==> config.mk <==
export PLATFORM = ihp-sg13g2
export DESIGN_NAME = mux_rr_arbiter
export DESIGN_NICKNAME = d
export VERILOG_FILES = /design/src/rtl/mux_rr_arbiter.sv
export SDC_FILE = /design/constraint.sdc
export NUM_CORES = 1
export LEC_CHECK = 0
export BUFFER_PORTS_ARGS = -buffer_cell sg13g2_buf_2
export CORE_AREA = 22 22 85 88
export DETAILED_ROUTE_END_ITERATION = 7
export DIE_AREA = 0 0 107 110
export SLEW_MARGIN = 5
export SYNTH_ARGS = -nofsm -noshare
export SYNTH_HDL_FRONTEND = slang
export SYNTH_SLANG_ARGS = --single-unit
==> constraint.sdc <==
create_clock -name clk -period 2.6 [get_ports clk]
set_input_delay 0.26 -clock clk [delete_from_list [all_inputs] [get_ports clk]]
set_output_delay 0.26 -clock clk [all_outputs]
set_load 0.01 [all_outputs]
==> src/rtl/mux_rr_arbiter.sv <==
// mux_rr_arbiter: four-way round-robin arbiter driving the select/enable inputs of the
// downstream 4:1 4-bit mux. A grant is held until its request drops or HOLD_MAX consecutive
// cycles have elapsed. It is then handed to the next requester in rotation on the same edge,
// with no idle bubble. All outputs are registered, so the mux control is glitch-free.
//
// Optional feature (macro MUX_ARB_LOCK_EN): adds a `lock` input. While lock=1 and the
// current holder still requests, hold-limit expiry is ignored.
//
// Parameters:
//   HOLD_MAX  maximum consecutive cycles one grant is held (1..2^CNT_W-1)
//   CNT_W     hold counter width
// Ports:
//   clk   in   system clock, rising edge
//   rst   in   asynchronous active-high reset
//   req   in   [3:0] request lines (0=a, 1=b, 2=c, 3=d)
//   lock  in   hold-limit override (MUX_ARB_LOCK_EN only)
//   sel   out  [1:0] mux select, index of the current grantee
//   en    out  mux enable, 1 while a grant is active
//   gnt   out  [3:0] one-hot grant, (1<<sel) when en=1, else 0
module mux_rr_arbiter #(
  parameter int unsigned HOLD_MAX = 4,
  parameter int unsigned CNT_W    = 3
) (
  input  logic       clk,
  input  logic       rst,
  input  logic [3:0] req,
`ifdef MUX_ARB_LOCK_EN
  input  logic       lock,
`endif
  output logic [1:0] sel,
  output logic       en,
  output logic [3:0] gnt
);

  typedef enum logic [0:0] {StIdle, StGrant} state_e;

  localparam logic [CNT_W-1:0] HoldMaxC = CNT_W'(HOLD_MAX);
  localparam logic [CNT_W-1:0] CntOne   = CNT_W'(1);

  state_e           state_q, state_d;
  logic [CNT_W-1:0] cnt_q, cnt_d;
  logic [1:0]       last_q, last_d;
  logic [1:0]       sel_q, sel_d;
  logic             en_q, en_d;
  logic [3:0]       gnt_q, gnt_d;

  logic       hold_lock;
  logic       any_req;
  logic       at_max;
  logic       rel;
  logic [1:0] winner;

  // Scan base+1, base+2, base+3, then base itself. The first requesting index wins.
  function automatic logic [1:0] rr_pick(input logic [1:0] base, input logic [3:0] r);
    logic [1:0] pick;
    logic [1:0] idx;
    logic       found;
    pick  = base;
    found = 1'b0;
    for (int unsigned k = 1; k <= 4; k++) begin
      idx = base + 2'(k);
      if (!found && r[idx]) begin
        pick  = idx;
        found = 1'b1;
      end
    end
    return pick;
  endfunction

`ifdef MUX_ARB_LOCK_EN
  assign hold_lock = lock & req[sel_q];
`else
  assign hold_lock = 1'b0;
`endif

  assign any_req = |req;
  assign at_max  = (cnt_q == HoldMaxC);
  // last_q tracks sel_q after every grant. Outside reset this equals "search from sel+1".
  assign winner  = rr_pick(last_q, req);
  assign rel     = !req[sel_q] || (at_max && !hold_lock);

  always_comb begin
    state_d = state_q;
    cnt_d   = cnt_q;
    last_d  = last_q;
    sel_d   = sel_q;
    en_d    = en_q;
    gnt_d   = gnt_q;
    unique case (state_q)
      StIdle: begin
        if (any_req) begin
          state_d = StGrant;
          sel_d   = winner;
          last_d  = winner;
          en_d    = 1'b1;
          gnt_d   = 4'b0001 << winner;
          cnt_d   = CntOne;
        end
      end
      StGrant: begin
        if (!rel) begin
          // Saturation only matters when lock overrides expiry.
          cnt_d = at_max ? cnt_q : cnt_q + CntOne;
        end else if (any_req) begin
          sel_d  = winner;
          last_d = winner;
          en_d   = 1'b1;
          gnt_d  = 4'b0001 << winner;
          cnt_d  = CntOne;
        end else begin
          state_d = StIdle;
          en_d    = 1'b0;
          gnt_d   = 4'b0000;
          cnt_d   = '0;
        end
      end
      default: begin
        state_d = StIdle;
        en_d    = 1'b0;
        gnt_d   = 4'b0000;
        cnt_d   = '0;
      end
    endcase
  end

  always_ff @(posedge clk or posedge rst) begin
    if (rst) begin
      state_q <= StIdle;
      cnt_q   <= '0;
      last_q  <= 2'b11;  // index 0 gets first priority after reset
      sel_q   <= 2'b00;
      en_q    <= 1'b0;
      gnt_q   <= 4'b0000;
    end else begin
      state_q <= state_d;
      cnt_q   <= cnt_d;
      last_q  <= last_d;
      sel_q   <= sel_d;
      en_q    <= en_d;
      gnt_q   <= gnt_d;
    end
  end

  assign sel = sel_q;
  assign en  = en_q;
  assign gnt = gnt_q;

endmodule

==> results of run 1 <==
[power by group through the flow]
stage | logic, uW | clock network (uW) | registers (uW)
2_1_floorplan | 168 | 0 | 428
6_report | 240 | 63.2 | 425
5_1_grt | 271 | 69.9 | 434
4_1_cts | 243 | 65.5 | 426
3_5_place_dp | 241 | 0 | 432
3_3_place_gp | 237 | 0 | 429
[worst paths after layout]
| check | cells after the start | end |
|---|---|---|
| hold reg to reg | 2 | gnt[3] |
| max in group asynchronous | 3 | gnt[2] |
| setup reg to reg | 4 | sel[1] |
| hold / removal | 2 | gnt[3] |
| min in group asynchronous | 2 | last_q[0] |
| setup / recovery | 4 | sel[1] |
[per-layer routing]
metal / share of wire, % / track usage [%] / vias up
Metal2: 55 / 7.03 / 250
Metal1: - / - / 287
Metal4: 1.5 / 0 / 0
Metal5: 0 / 0 / -
Metal3: 44 / 4.01 / 10
[placed cells by master, fill, tap and decap left out, drive strengths merged]
cell type	instances
a21o	4
a21oi	5
and3	1
buf	16
dfrbpq	13
inv	5
mux2	2
mux4	1
nand2	9
nand2b	4
nand3	4
nor2	2
nor3	2
nor4	3
o21ai	10
or2	2
or3	1
xor2	1
[state kept, by name (all words and copies together), names as in the netlist]
| name | flops |
|---|---|
| gnt | 4 |
| cnt_q | 3 |
| last_q | 2 |
| sel | 2 |
| en | 1 |
| state_q | 1 |
[layout make-up]
class,instances,share of cell area (%)
Sequential cell,13,47.0
Multi-Input combinational cell,51,40.3
Timing Repair Buffer,13,8.57
Clock buffer,3,2.01
Inverter,4,1.74
Clock inverter,1,0.402
[critical path, delay by kind of cell (launching register included)]
family,cells,cell delay [ns]
multiplexers,2,0.48
AO/OA/AOI/OAI,1,0.30
flip-flops,1,0.23
AND/OR/NAND/NOR,1,0.09
[kinds of logic (layout without fill, tap and decap cells)]
| group | count (synthesis) | after routing |
|---|---|---|
| muxes | 3 | 3 |
| AOI/OAI and AO/OA | 19 | 19 |
| DFF | 13 | 13 |
| xor gates and xnor gates | 1 | 1 |
| and+or+nand+nor | 28 | 28 |
| buffers and inverters | 5 | 21 |
[stage by stage]
step	std cells	hold slack, ns	area (um^2)	utilization, %	worst slack (ns)
after CTS	85	0.308	1360	33.5	1.40
final	85	0.305	1360	33.5	1.39
after global routing	85	0.319	1360	33.5	1.31
after floorplan	69	0.281	1220	-	1.60
after global placement	81	0.288	1320	32.7	1.35
after detailed placement	81	0.287	1320	32.7	1.33
==> summary.txt, run 1 <==
Placed design
  • Number of I/O port buffers: 12
  • Placer Congestion: 0.467
  • HPWL after DPL: 1680 um

Global route
  • GRT Total Usage: 2.68%
  • First-pass GRT wire length: 3340 um
  • Initial antenna violation count: 0
  • Largest net degree at the start of global routing: 9
  • Global route overflow: 0
  • Vias in the first global route: 555

Routing
  • Initial drt markers: 53
  • WL/cell: 24.2 um
  • Wire length on Metal2: 1130 um
  • First-pass detailed-route iteration total: 4
  • Via count: 547
  • Post-route DRC violation count: 0
  • DRT Wirelength: 2060 um
  • DR WL Metal3: 900 um
  • Metal4 WL: 31 um
  • Post-DRT Antenna Nets: 0
  • Routed vias/inst: 6.44

Synthesis
  • Largest area contributor in the netlist: dfrbpq_1
  • Seq cells post-synth: 13
  • Top-area cell type share of the netlist area: 52.4%
  • Main synth FF type: dfrbpq_1
  • Net Count, Synth: 75
  • Seq/Total Area, Yosys: 52.4%
  • Top-count cell post-synth: dfrbpq_1
  • Synth Cell Area: 1220 um^2
  • Synthesized area per cell: 17.6 um^2
  • Proportion of synthesized area in mux cells: 6.12%
  • Post-synthesis compound-gate area fraction: 15.4%
  • Yosys cell types: 22
  • Simple-gate share of the synthesized area: 22.2%
  • Xor and xnor area share after synthesis: 1.19%
  • Ys Warns: 1
  • Main combinational cell family by area after synthesis: simple AND/OR/NAND/NOR gates
  • Syn Inst Count: 69
  • Post-synth top cells: 13 x dfrbpq_1, 10 x o21ai_1, 8 x nand2_1, 5 x a21oi_1
  • Top post-synthesis cells by area: dfrbpq_1 52%, o21ai_1 7.5%, nand2_1 4.8%, a21o_1 4.2%, a21oi_1 3.7%

Pwr
  • Power share of the combinational group: 32.9%
  • Reg power frac: 58.4%
  • Maximum vdd drop: 2.93 mV
  • Total power: 727 uW
  • Switching portion of total power: 28.0%
  • P_leak: 0.172 uW
  • PwrDens: 537 nW/um^2
  • Clock group share of total power: 8.7%
  • P_int: 524 uW
  • Switching component of the power: 204 uW

Clocking
  • Clk slew on worst S/H paths: 0.07 ns
  • CTS Buf Count: 3
  • Post_cts resized: 0
  • Root buf cell: buf_2
  • Maximum root-to-sink buffer count: 2
  • CTS H-tree depth: 1
  • Worst skew pair latency: 0.17 ns
  • Post-CTS setup buffers: 0
  • Clock sinks: 13
  • CTS tree: built
  • Cts hold-fix bufs: 0

Floorplan
  • Initial cell density of the core: 30.1%
  • Die W: 107 um
  • Core Rows: 17
  • IO Pins: 13
  • Die ar.: 11800 um^2
  • Chip height: 110 um
  • Core box area: 4040 um^2
  • # Taps: 0

Hold path
  • Hold Path Origin: gnt[3]
  • Hold Crit Class: reg -> reg

Critical path
  • Worst path max stage delay: 0.30 ns
  • Worst path slowest cell: o21ai_1
  • Worst-path maximum fanout: 7
  • Worst Setup SP: sel[0]
  • Critical path class: reg -> reg
  • Crit-path cells: mux4_1 -> nand2_2 -> o21ai_1 -> mux2_1
  • R2R setup slack: 1.39 ns
  • Worst Path Required: 2.66 ns
  • R2r startpoint: sel[0]
  • CP Capture Type: flip-flop
  • CP arrival: 1.26 ns
  • CP startpoint kind: flip-flop

STA
  • Max-fanout violation count: 0
  • Slew margin rel.: 86.6%
  • Fin crit period: 1.21 ns
  • Setup TNS: 0 ns
  • Count of final hold-check violations: 0
  • Max Slew Vio Count: 0
  • Period utilisation layout: 46.3%
  • RSZ-0062 raised after global routing: false
  • Fmax: 0.830 GHz
  • # setup viols final: 0
  • Worst Tran Pin Value: 0.336 ns
  • Post-Route Skew: 0.00579 ns

Final layout
  • ANT cells: 0
  • Footprint of the multi-input gates: 546 um^2
  • Sequential Area: 637 um^2
  • Synth-to-Final Area Change: 11.5%
  • Final nets: 92
  • Fill count: 272
  • Share of cells above drive strength 1: 24.7%

Outcome
  • Status: finished, final reports clean

Job
  • Max-cap violation count: 0
Note: power is estimated with default switching activity, not from simulation.
==> inputs of run 2 (changes only) <==
clock period = 1.1 ns   (was 2.6 ns; I/O delays follow)
==> summary.txt, run 2 (synthesis gave the netlist of run 1 again) <==
Pwr
  • P_int: 1260 uW (was 524 uW)
  • Switching component of the power: 485 uW (was 204 uW)
  • Reg power frac: 57.9% (was 58.4%)
  • PwrDens: 1260 nW/um^2 (was 537 nW/um^2)
  • Maximum vdd drop: 5.67 mV (was 2.93 mV)
  • Switching portion of total power: 27.8% (was 28.0%)
  • Power share of the combinational group: 33.6% (was 32.9%)
  • P_leak: 0.169 uW (was 0.172 uW)
  • Clock group share of total power: 8.5% (was 8.7%)

Routing
  • Via count: 553 (was 547)
  • Initial drt markers: 29 (was 53)
  • First-pass detailed-route iteration total: 4 (unchanged)
  • Metal4 WL: 21 um (was 31 um)
  • Post-DRT Antenna Nets: 0 (unchanged)
  • Wire length on Metal2: 1190 um (was 1130 um)
  • Routed vias/inst: 6.28 (was 6.44)
  • WL/cell: 24.5 um (was 24.2 um)
  • DR WL Metal3: 943 um (was 900 um)
  • DRT Wirelength: 2160 um (was 2060 um)
  • Post-route DRC violation count: 0 (unchanged)

Placed design
  • Inst Count DP: 83 (was 81)
  • Number of I/O port buffers: 12 (unchanged)
  • Placed cell areas: 1340 um^2 (was 1320 um^2)
  • Placer Congestion: 0.467 (about the same)
  • HPWL after DPL: 1660 um (was 1680 um)

Clocking
  • Worst skew pair latency: 0.17 ns (about the same)
  • CTS H-tree depth: 1 (unchanged)
  • Root buf cell: buf_2 (unchanged)
  • Clock sinks: 13 (unchanged)
  • Clk slew on worst S/H paths: 0.07 ns (about the same)
  • Maximum root-to-sink buffer count: 2 (unchanged)
  • Cts hold-fix bufs: 0 (unchanged)
  • CTS tree: built (unchanged)
  • CTS Buf Count: 3 (unchanged)

STA
  • Fin crit period: 1.03 ns (was 1.21 ns)
  • # setup viols final: 0 (unchanged)
  • Period utilisation layout: 93.5% (was 46.3%)
  • Worst Tran Pin Value: 0.210 ns (was 0.336 ns)
  • Fmax: 0.972 GHz (was 0.830 GHz)
  • Setup TNS: 0 ns (unchanged)
  • RSZ-0062 raised after global routing: false (unchanged)
  • Max Slew Vio Count: 0 (unchanged)
  • Max-fanout violation count: 0 (unchanged)
  • Post-Route Skew: 0.00242 ns (was 0.00579 ns)
  • Slew margin rel.: 91.6% (was 86.6%)
  • Count of final hold-check violations: 0 (unchanged)

Final layout
  • Most frequent cells in the layout: 17 x buf_2, 12 x dfrbpq_1, 10 x o21ai_1, 8 x nand2_1, 5 x a21oi_1 (was 15 x buf_2, 13 x dfrbpq_1, 10 x o21ai_1, 8 x nand2_1, 5 x a21oi_1)
  • Share of cells above drive strength 1: 27.3% (was 24.7%)
  • Commonest non-fill, non-tap cell in the layout: buf_2 (unchanged)
  • Max reg flops: 4 (unchanged)
  • Post-Layout Cell Count: 88 (was 85)
  • Synth-to-Final Area Change: 13.7% (was 11.5%)
  • Design Area, Final: 1380 um^2 (was 1360 um^2)
  • ANT cells: 0 (unchanged)
  • Final nets: 95 (was 92)

Floorplan
  • Initial cell density of the core: 30.1% (unchanged)
  • Core Rows: 17 (unchanged)
  • Die ar.: 11800 um^2 (unchanged)
  • # Taps: 0 (unchanged)
  • Core box area: 4040 um^2 (unchanged)
  • Chip height: 110 um (unchanged)
  • Die W: 107 um (unchanged)
  • IO Pins: 13 (unchanged)

Global route
  • Global route overflow: 0 (unchanged)
  • Initial antenna violation count: 0 (unchanged)
  • GRT Total Usage: 2.77% (was 2.68%)
  • First-pass GRT wire length: 3400 um (was 3340 um)
  • Largest net degree at the start of global routing: 9 (unchanged)
  • Vias in the first global route: 572 (was 555)

Critical path
  • R2R setup slack: 0.07 ns (was 1.39 ns)
  • Critical path class: reg -> reg (unchanged)
  • CP Capture Type: flip-flop (unchanged)
  • Worst Path Required: 1.16 ns (was 2.66 ns)
  • CP arrival: 1.09 ns (was 1.26 ns)
  • CP startpoint kind: flip-flop (unchanged)
  • Worst-path maximum fanout: 6 (was 7)

Outcome
  • Status: finished, final reports clean (unchanged)

Hold path
  • Hold Crit Class: in -> reg (was reg -> reg)

Job
  • Max-cap violation count: 0 (unchanged)
run 2: through the flow:
step | setup WS (ns) | util [%] | hold WS [ns] | total power (uW)
floorplan | 0.108 | - | 0.249 | 1410
global placement | 0.0879 | 33.2 | 0.289 | 1590
detailed placement | 0.0687 | 33.2 | 0.288 | 1600
CTS | 0.0447 | 34.0 | 0.173 | 1750
global route | 0.00124 | 34.2 | 0.174 | 1850
finish | 0.0711 | 34.2 | 0.176 | 1740
run 2: worst paths after layout:
path                             start  endpoint  cells after the start
worst max-delay path            sel[0]    sel[0]                      5
worst min-delay path            req[2]   state_q                      3
worst max register to register  sel[0]    sel[0]                      5
worst min register to register  gnt[1]    gnt[1]                      2
max in group asynchronous          rst   state_q                      3
min in group asynchronous          rst    sel[0]                      2
run 2: cell type report:
cell class	count	area, um^2
Inverter	4	23.6
Timing Repair Buffer	16	142
Fill cell	279	2660
Multi-Input combinational cell	51	546
Sequential cell	13	639
Clock inverter	1	5.44
Clock buffer	3	27.2
run 2: repair_timing:
action | 4_1_cts | 5_1_grt
setup buffers | 0 | 1
resized for setup | 0 | 1
setup endpoints to repair | 0 | 6
run 2: layer usage:
metal	share of wire, %	vias to the layer above	track usage (%)
Metal1	-	291	-
Metal2	55	259	6.74
Metal3	44	3	4.55
Metal4	0.97	0	0
Metal5	0	-	0
run 2: worst max-delay path, cell delays in order, from the launching register on:
cell      delay (ns)
dfrbpq_2        0.22
mux4_1          0.23
nand2_2         0.08
o21ai_1         0.10
buf_2           0.13
mux2_1          0.17
run 2: power groups by stage:
stage | logic [uW] | clock network [uW] | registers [uW]
floorplan | 398 | 0 | 1010
global placement | 574 | 0 | 1010
detailed placement | 575 | 0 | 1020
CTS | 586 | 156 | 1010
global route | 654 | 170 | 1020
finish | 586 | 149 | 1010
==> inputs of run 3 (changes only) <==
SETUP_SLACK_MARGIN = 0.5   (was not set)
==> summary.txt, run 3 (synthesis gave the netlist of run 1 again) <==
Routing
  • Via count: 595 (was 553)
  • WL/cell: 23.8 um (was 24.5 um)
  • DRT Wirelength: 2340 um (was 2160 um)
  • Post-route DRC violation count: 0 (unchanged)
  • Post-DRT Antenna Nets: 0 (unchanged)
  • Routed vias/inst: 6.07 (was 6.28)
  • Initial drt markers: 53 (was 29)
  • First-pass detailed-route iteration total: 3 (was 4)

Critical path
  • Worst path slowest cell: mux4_1 (unchanged)
  • Worst path max stage delay: 0.22 ns (was 0.23 ns)
  • Delay-heaviest family, CP: multiplexers (unchanged)
  • Worst Path Required: 1.17 ns (was 1.16 ns)
  • Critical path class: reg -> reg (unchanged)
  • CP Capture Type: flip-flop (unchanged)
  • CP startpoint kind: flip-flop (unchanged)
  • CP arrival: 1.07 ns (was 1.09 ns)
  • CP Buf/Inv Count: 1 (unchanged)
  • Crit-path cells: mux4_1 -> nand2_2 -> o21ai_1 -> buf_2 -> mux2_1 (unchanged)
  • Worst-path maximum fanout: 6 (unchanged)

STA
  • Post-Route Skew: 0.00657 ns (was 0.00242 ns)
  • Slew margin rel.: 93.7% (was 91.6%)
  • Period utilisation layout: 91.0% (was 93.5%)
  • # setup viols final: 0 (unchanged)
  • Max-fanout violation count: 0 (unchanged)
  • Hold_ws: 0.168 ns (was 0.176 ns)
  • RSZ-0062 raised after global routing: true (was false)
  • Fmax: 0.999 GHz (was 0.972 GHz)
  • Worst Tran Pin Value: 0.158 ns (was 0.210 ns)
  • Max Slew Vio Count: 0 (unchanged)
  • Setup TNS: 0 ns (unchanged)
  • Count of final hold-check violations: 0 (unchanged)
  • Fin crit period: 1.00 ns (was 1.03 ns)

Floorplan
  • Core box area: 4040 um^2 (unchanged)
  • # Taps: 0 (unchanged)
  • Initial cell density of the core: 30.1% (unchanged)
  • Die W: 107 um (unchanged)
  • Die ar.: 11800 um^2 (unchanged)
  • IO Pins: 13 (unchanged)
  • Core Rows: 17 (unchanged)
  • Chip height: 110 um (unchanged)

Pwr
  • Switching component of the power: 546 uW (was 485 uW)
  • Switching portion of total power: 28.3% (was 27.8%)
  • PwrDens: 1270 nW/um^2 (was 1260 nW/um^2)
  • Reg power frac: 52.3% (was 57.9%)
  • Power share of the combinational group: 39.9% (was 33.6%)
  • Total power: 1930 uW (was 1740 uW)
  • Maximum vdd drop: 9.31 mV (was 5.67 mV)
  • P_int: 1380 uW (was 1260 uW)
  • Clock group share of total power: 7.8% (was 8.5%)
  • P_leak: 0.163 uW (was 0.169 uW)

Global route
  • Grt Metal3 use: 4.27% (was 4.55%)
  • GR Layer Usage Metal4: 0% (unchanged)
  • GRT Metal2 Usage: 7.35% (was 6.74%)
  • First-pass GRT wire length: 3510 um (was 3400 um)
  • Global route overflow: 0 (unchanged)
  • Vias in the first global route: 559 (was 572)
  • Initial antenna violation count: 0 (unchanged)
  • GRT Total Usage: 2.82% (was 2.77%)
  • Grt peak-use layer: Metal2 (unchanged)
  • Largest net degree at the start of global routing: 9 (unchanged)

Clocking
  • Clock sinks: 13 (unchanged)
  • CTS Buf Count: 3 (unchanged)
  • Clk slew on worst S/H paths: 0.07 ns (about the same)
  • Worst skew pair latency: 0.18 ns (was 0.17 ns)
  • Maximum root-to-sink buffer count: 2 (unchanged)
  • CTS H-tree depth: 1 (unchanged)
  • CTS tree: built (unchanged)
  • Root buf cell: buf_2 (unchanged)

Placed design
  • Number of I/O port buffers: 12 (unchanged)
  • HPWL after DPL: 1670 um (was 1660 um)
  • Placer Congestion: 0.473 (was 0.467)

Hold path
  • Hold Crit Class: in -> reg (unchanged)

Final layout
  • Most frequent cells in the layout: 18 x buf_2, 10 x o21ai_1, 10 x dfrbpq_1, 9 x buf_1, 8 x nand2_1 (was 17 x buf_2, 12 x dfrbpq_1, 10 x o21ai_1, 8 x nand2_1, 5 x a21oi_1)
  • Footprint of the multi-input gates: 570 um^2 (was 546 um^2)
  • ANT cells: 0 (unchanged)
  • Commonest non-fill, non-tap cell in the layout: buf_2 (unchanged)
  • Sequential Area: 642 um^2 (was 639 um^2)
  • Fill count: 272 (was 279)
  • Max reg flops: 4 (unchanged)
  • Post-layout util: 37.5% (was 34.2%)
  • Share of cells above drive strength 1: 32.7% (was 27.3%)
  • Final nets: 105 (was 95)
  • Synth-to-Final Area Change: 24.8% (was 13.7%)

Job
  • Max-cap violation count: 0 (unchanged)

Outcome
  • Status: finished, final reports clean (unchanged)
[run 3: cell types whose count changed in the layout (fill, tap and decap cells not counted), sizes merged]
cell	change
buf	+10
[run 3: worst register-to-register path, stage by stage (launching register included)]
cell,delay [ns]
dfrbpq_2,0.21
mux4_1,0.22
nand2_2,0.08
o21ai_1,0.10
buf_2,0.13
mux2_1,0.17
[run 3: final cells by class]
class                      count  share of cell area, %
clock buffer                   3                   1.79
clock inverter                 1                  0.359
inverter                       4                   1.56
multi-input combinational     51                   37.6
sequential                    13                   42.3
timing repair buffer          26                   16.4
[run 3: routing by layer]
metal / vias up / wire length [um]
Metal5: - / 0
Metal4: 0 / 0
Metal3: 0 / 927
Metal2: 281 / 1410
Metal1: 314 / -
[run 3: worst paths after layout]
| path | startpoint | end | slack, ns | cells past startpoint |
|---|---|---|---|---|
| min in group asynchronous | rst | sel[0] | 0.25 | 2 |
| max in group asynchronous | rst | cnt_q[0] | 0.64 | 3 |
| max reg2reg | sel[0] | sel[0] | 0.1 | 5 |
| min reg2reg | gnt[1] | gnt[1] | 0.31 | 2 |
| min | req[3] | state_q | 0.17 | 3 |
| max | sel[0] | sel[0] | 0.1 | 5 |
[run 3: power by group through the flow]
| stage | Sequential [uW] | Combinational (uW) | Clock, uW |
|---|---|---|---|
| 2_1_floorplan | 1020 | 398 | 0 |
| 3_3_place_gp | 1010 | 580 | 0 |
| 3_5_place_dp | 1020 | 587 | 0 |
| 4_1_cts | 999 | 675 | 156 |
| 5_1_grt | 1020 | 848 | 172 |
| 6_report | 1010 | 769 | 151 |
[run 3: per-stage QoR]
stage,worst slack (ns),cells,cell area [um^2]
floorplan,0.128,69,1220
global placement,0.0951,83,1340
detailed placement,0.0670,83,1340
CTS,0.0997,94,1440
global route,0.0319,98,1520
finish,0.0994,98,1520
[run 3: repair_timing]
item,CTS,global route
setup buffers,7,4
endpoints found under the hold margin,0,0
hold buffers,0,0
gates resized for setup,3,7
endpoints found under the setup margin,14,19
pin swaps,2,1
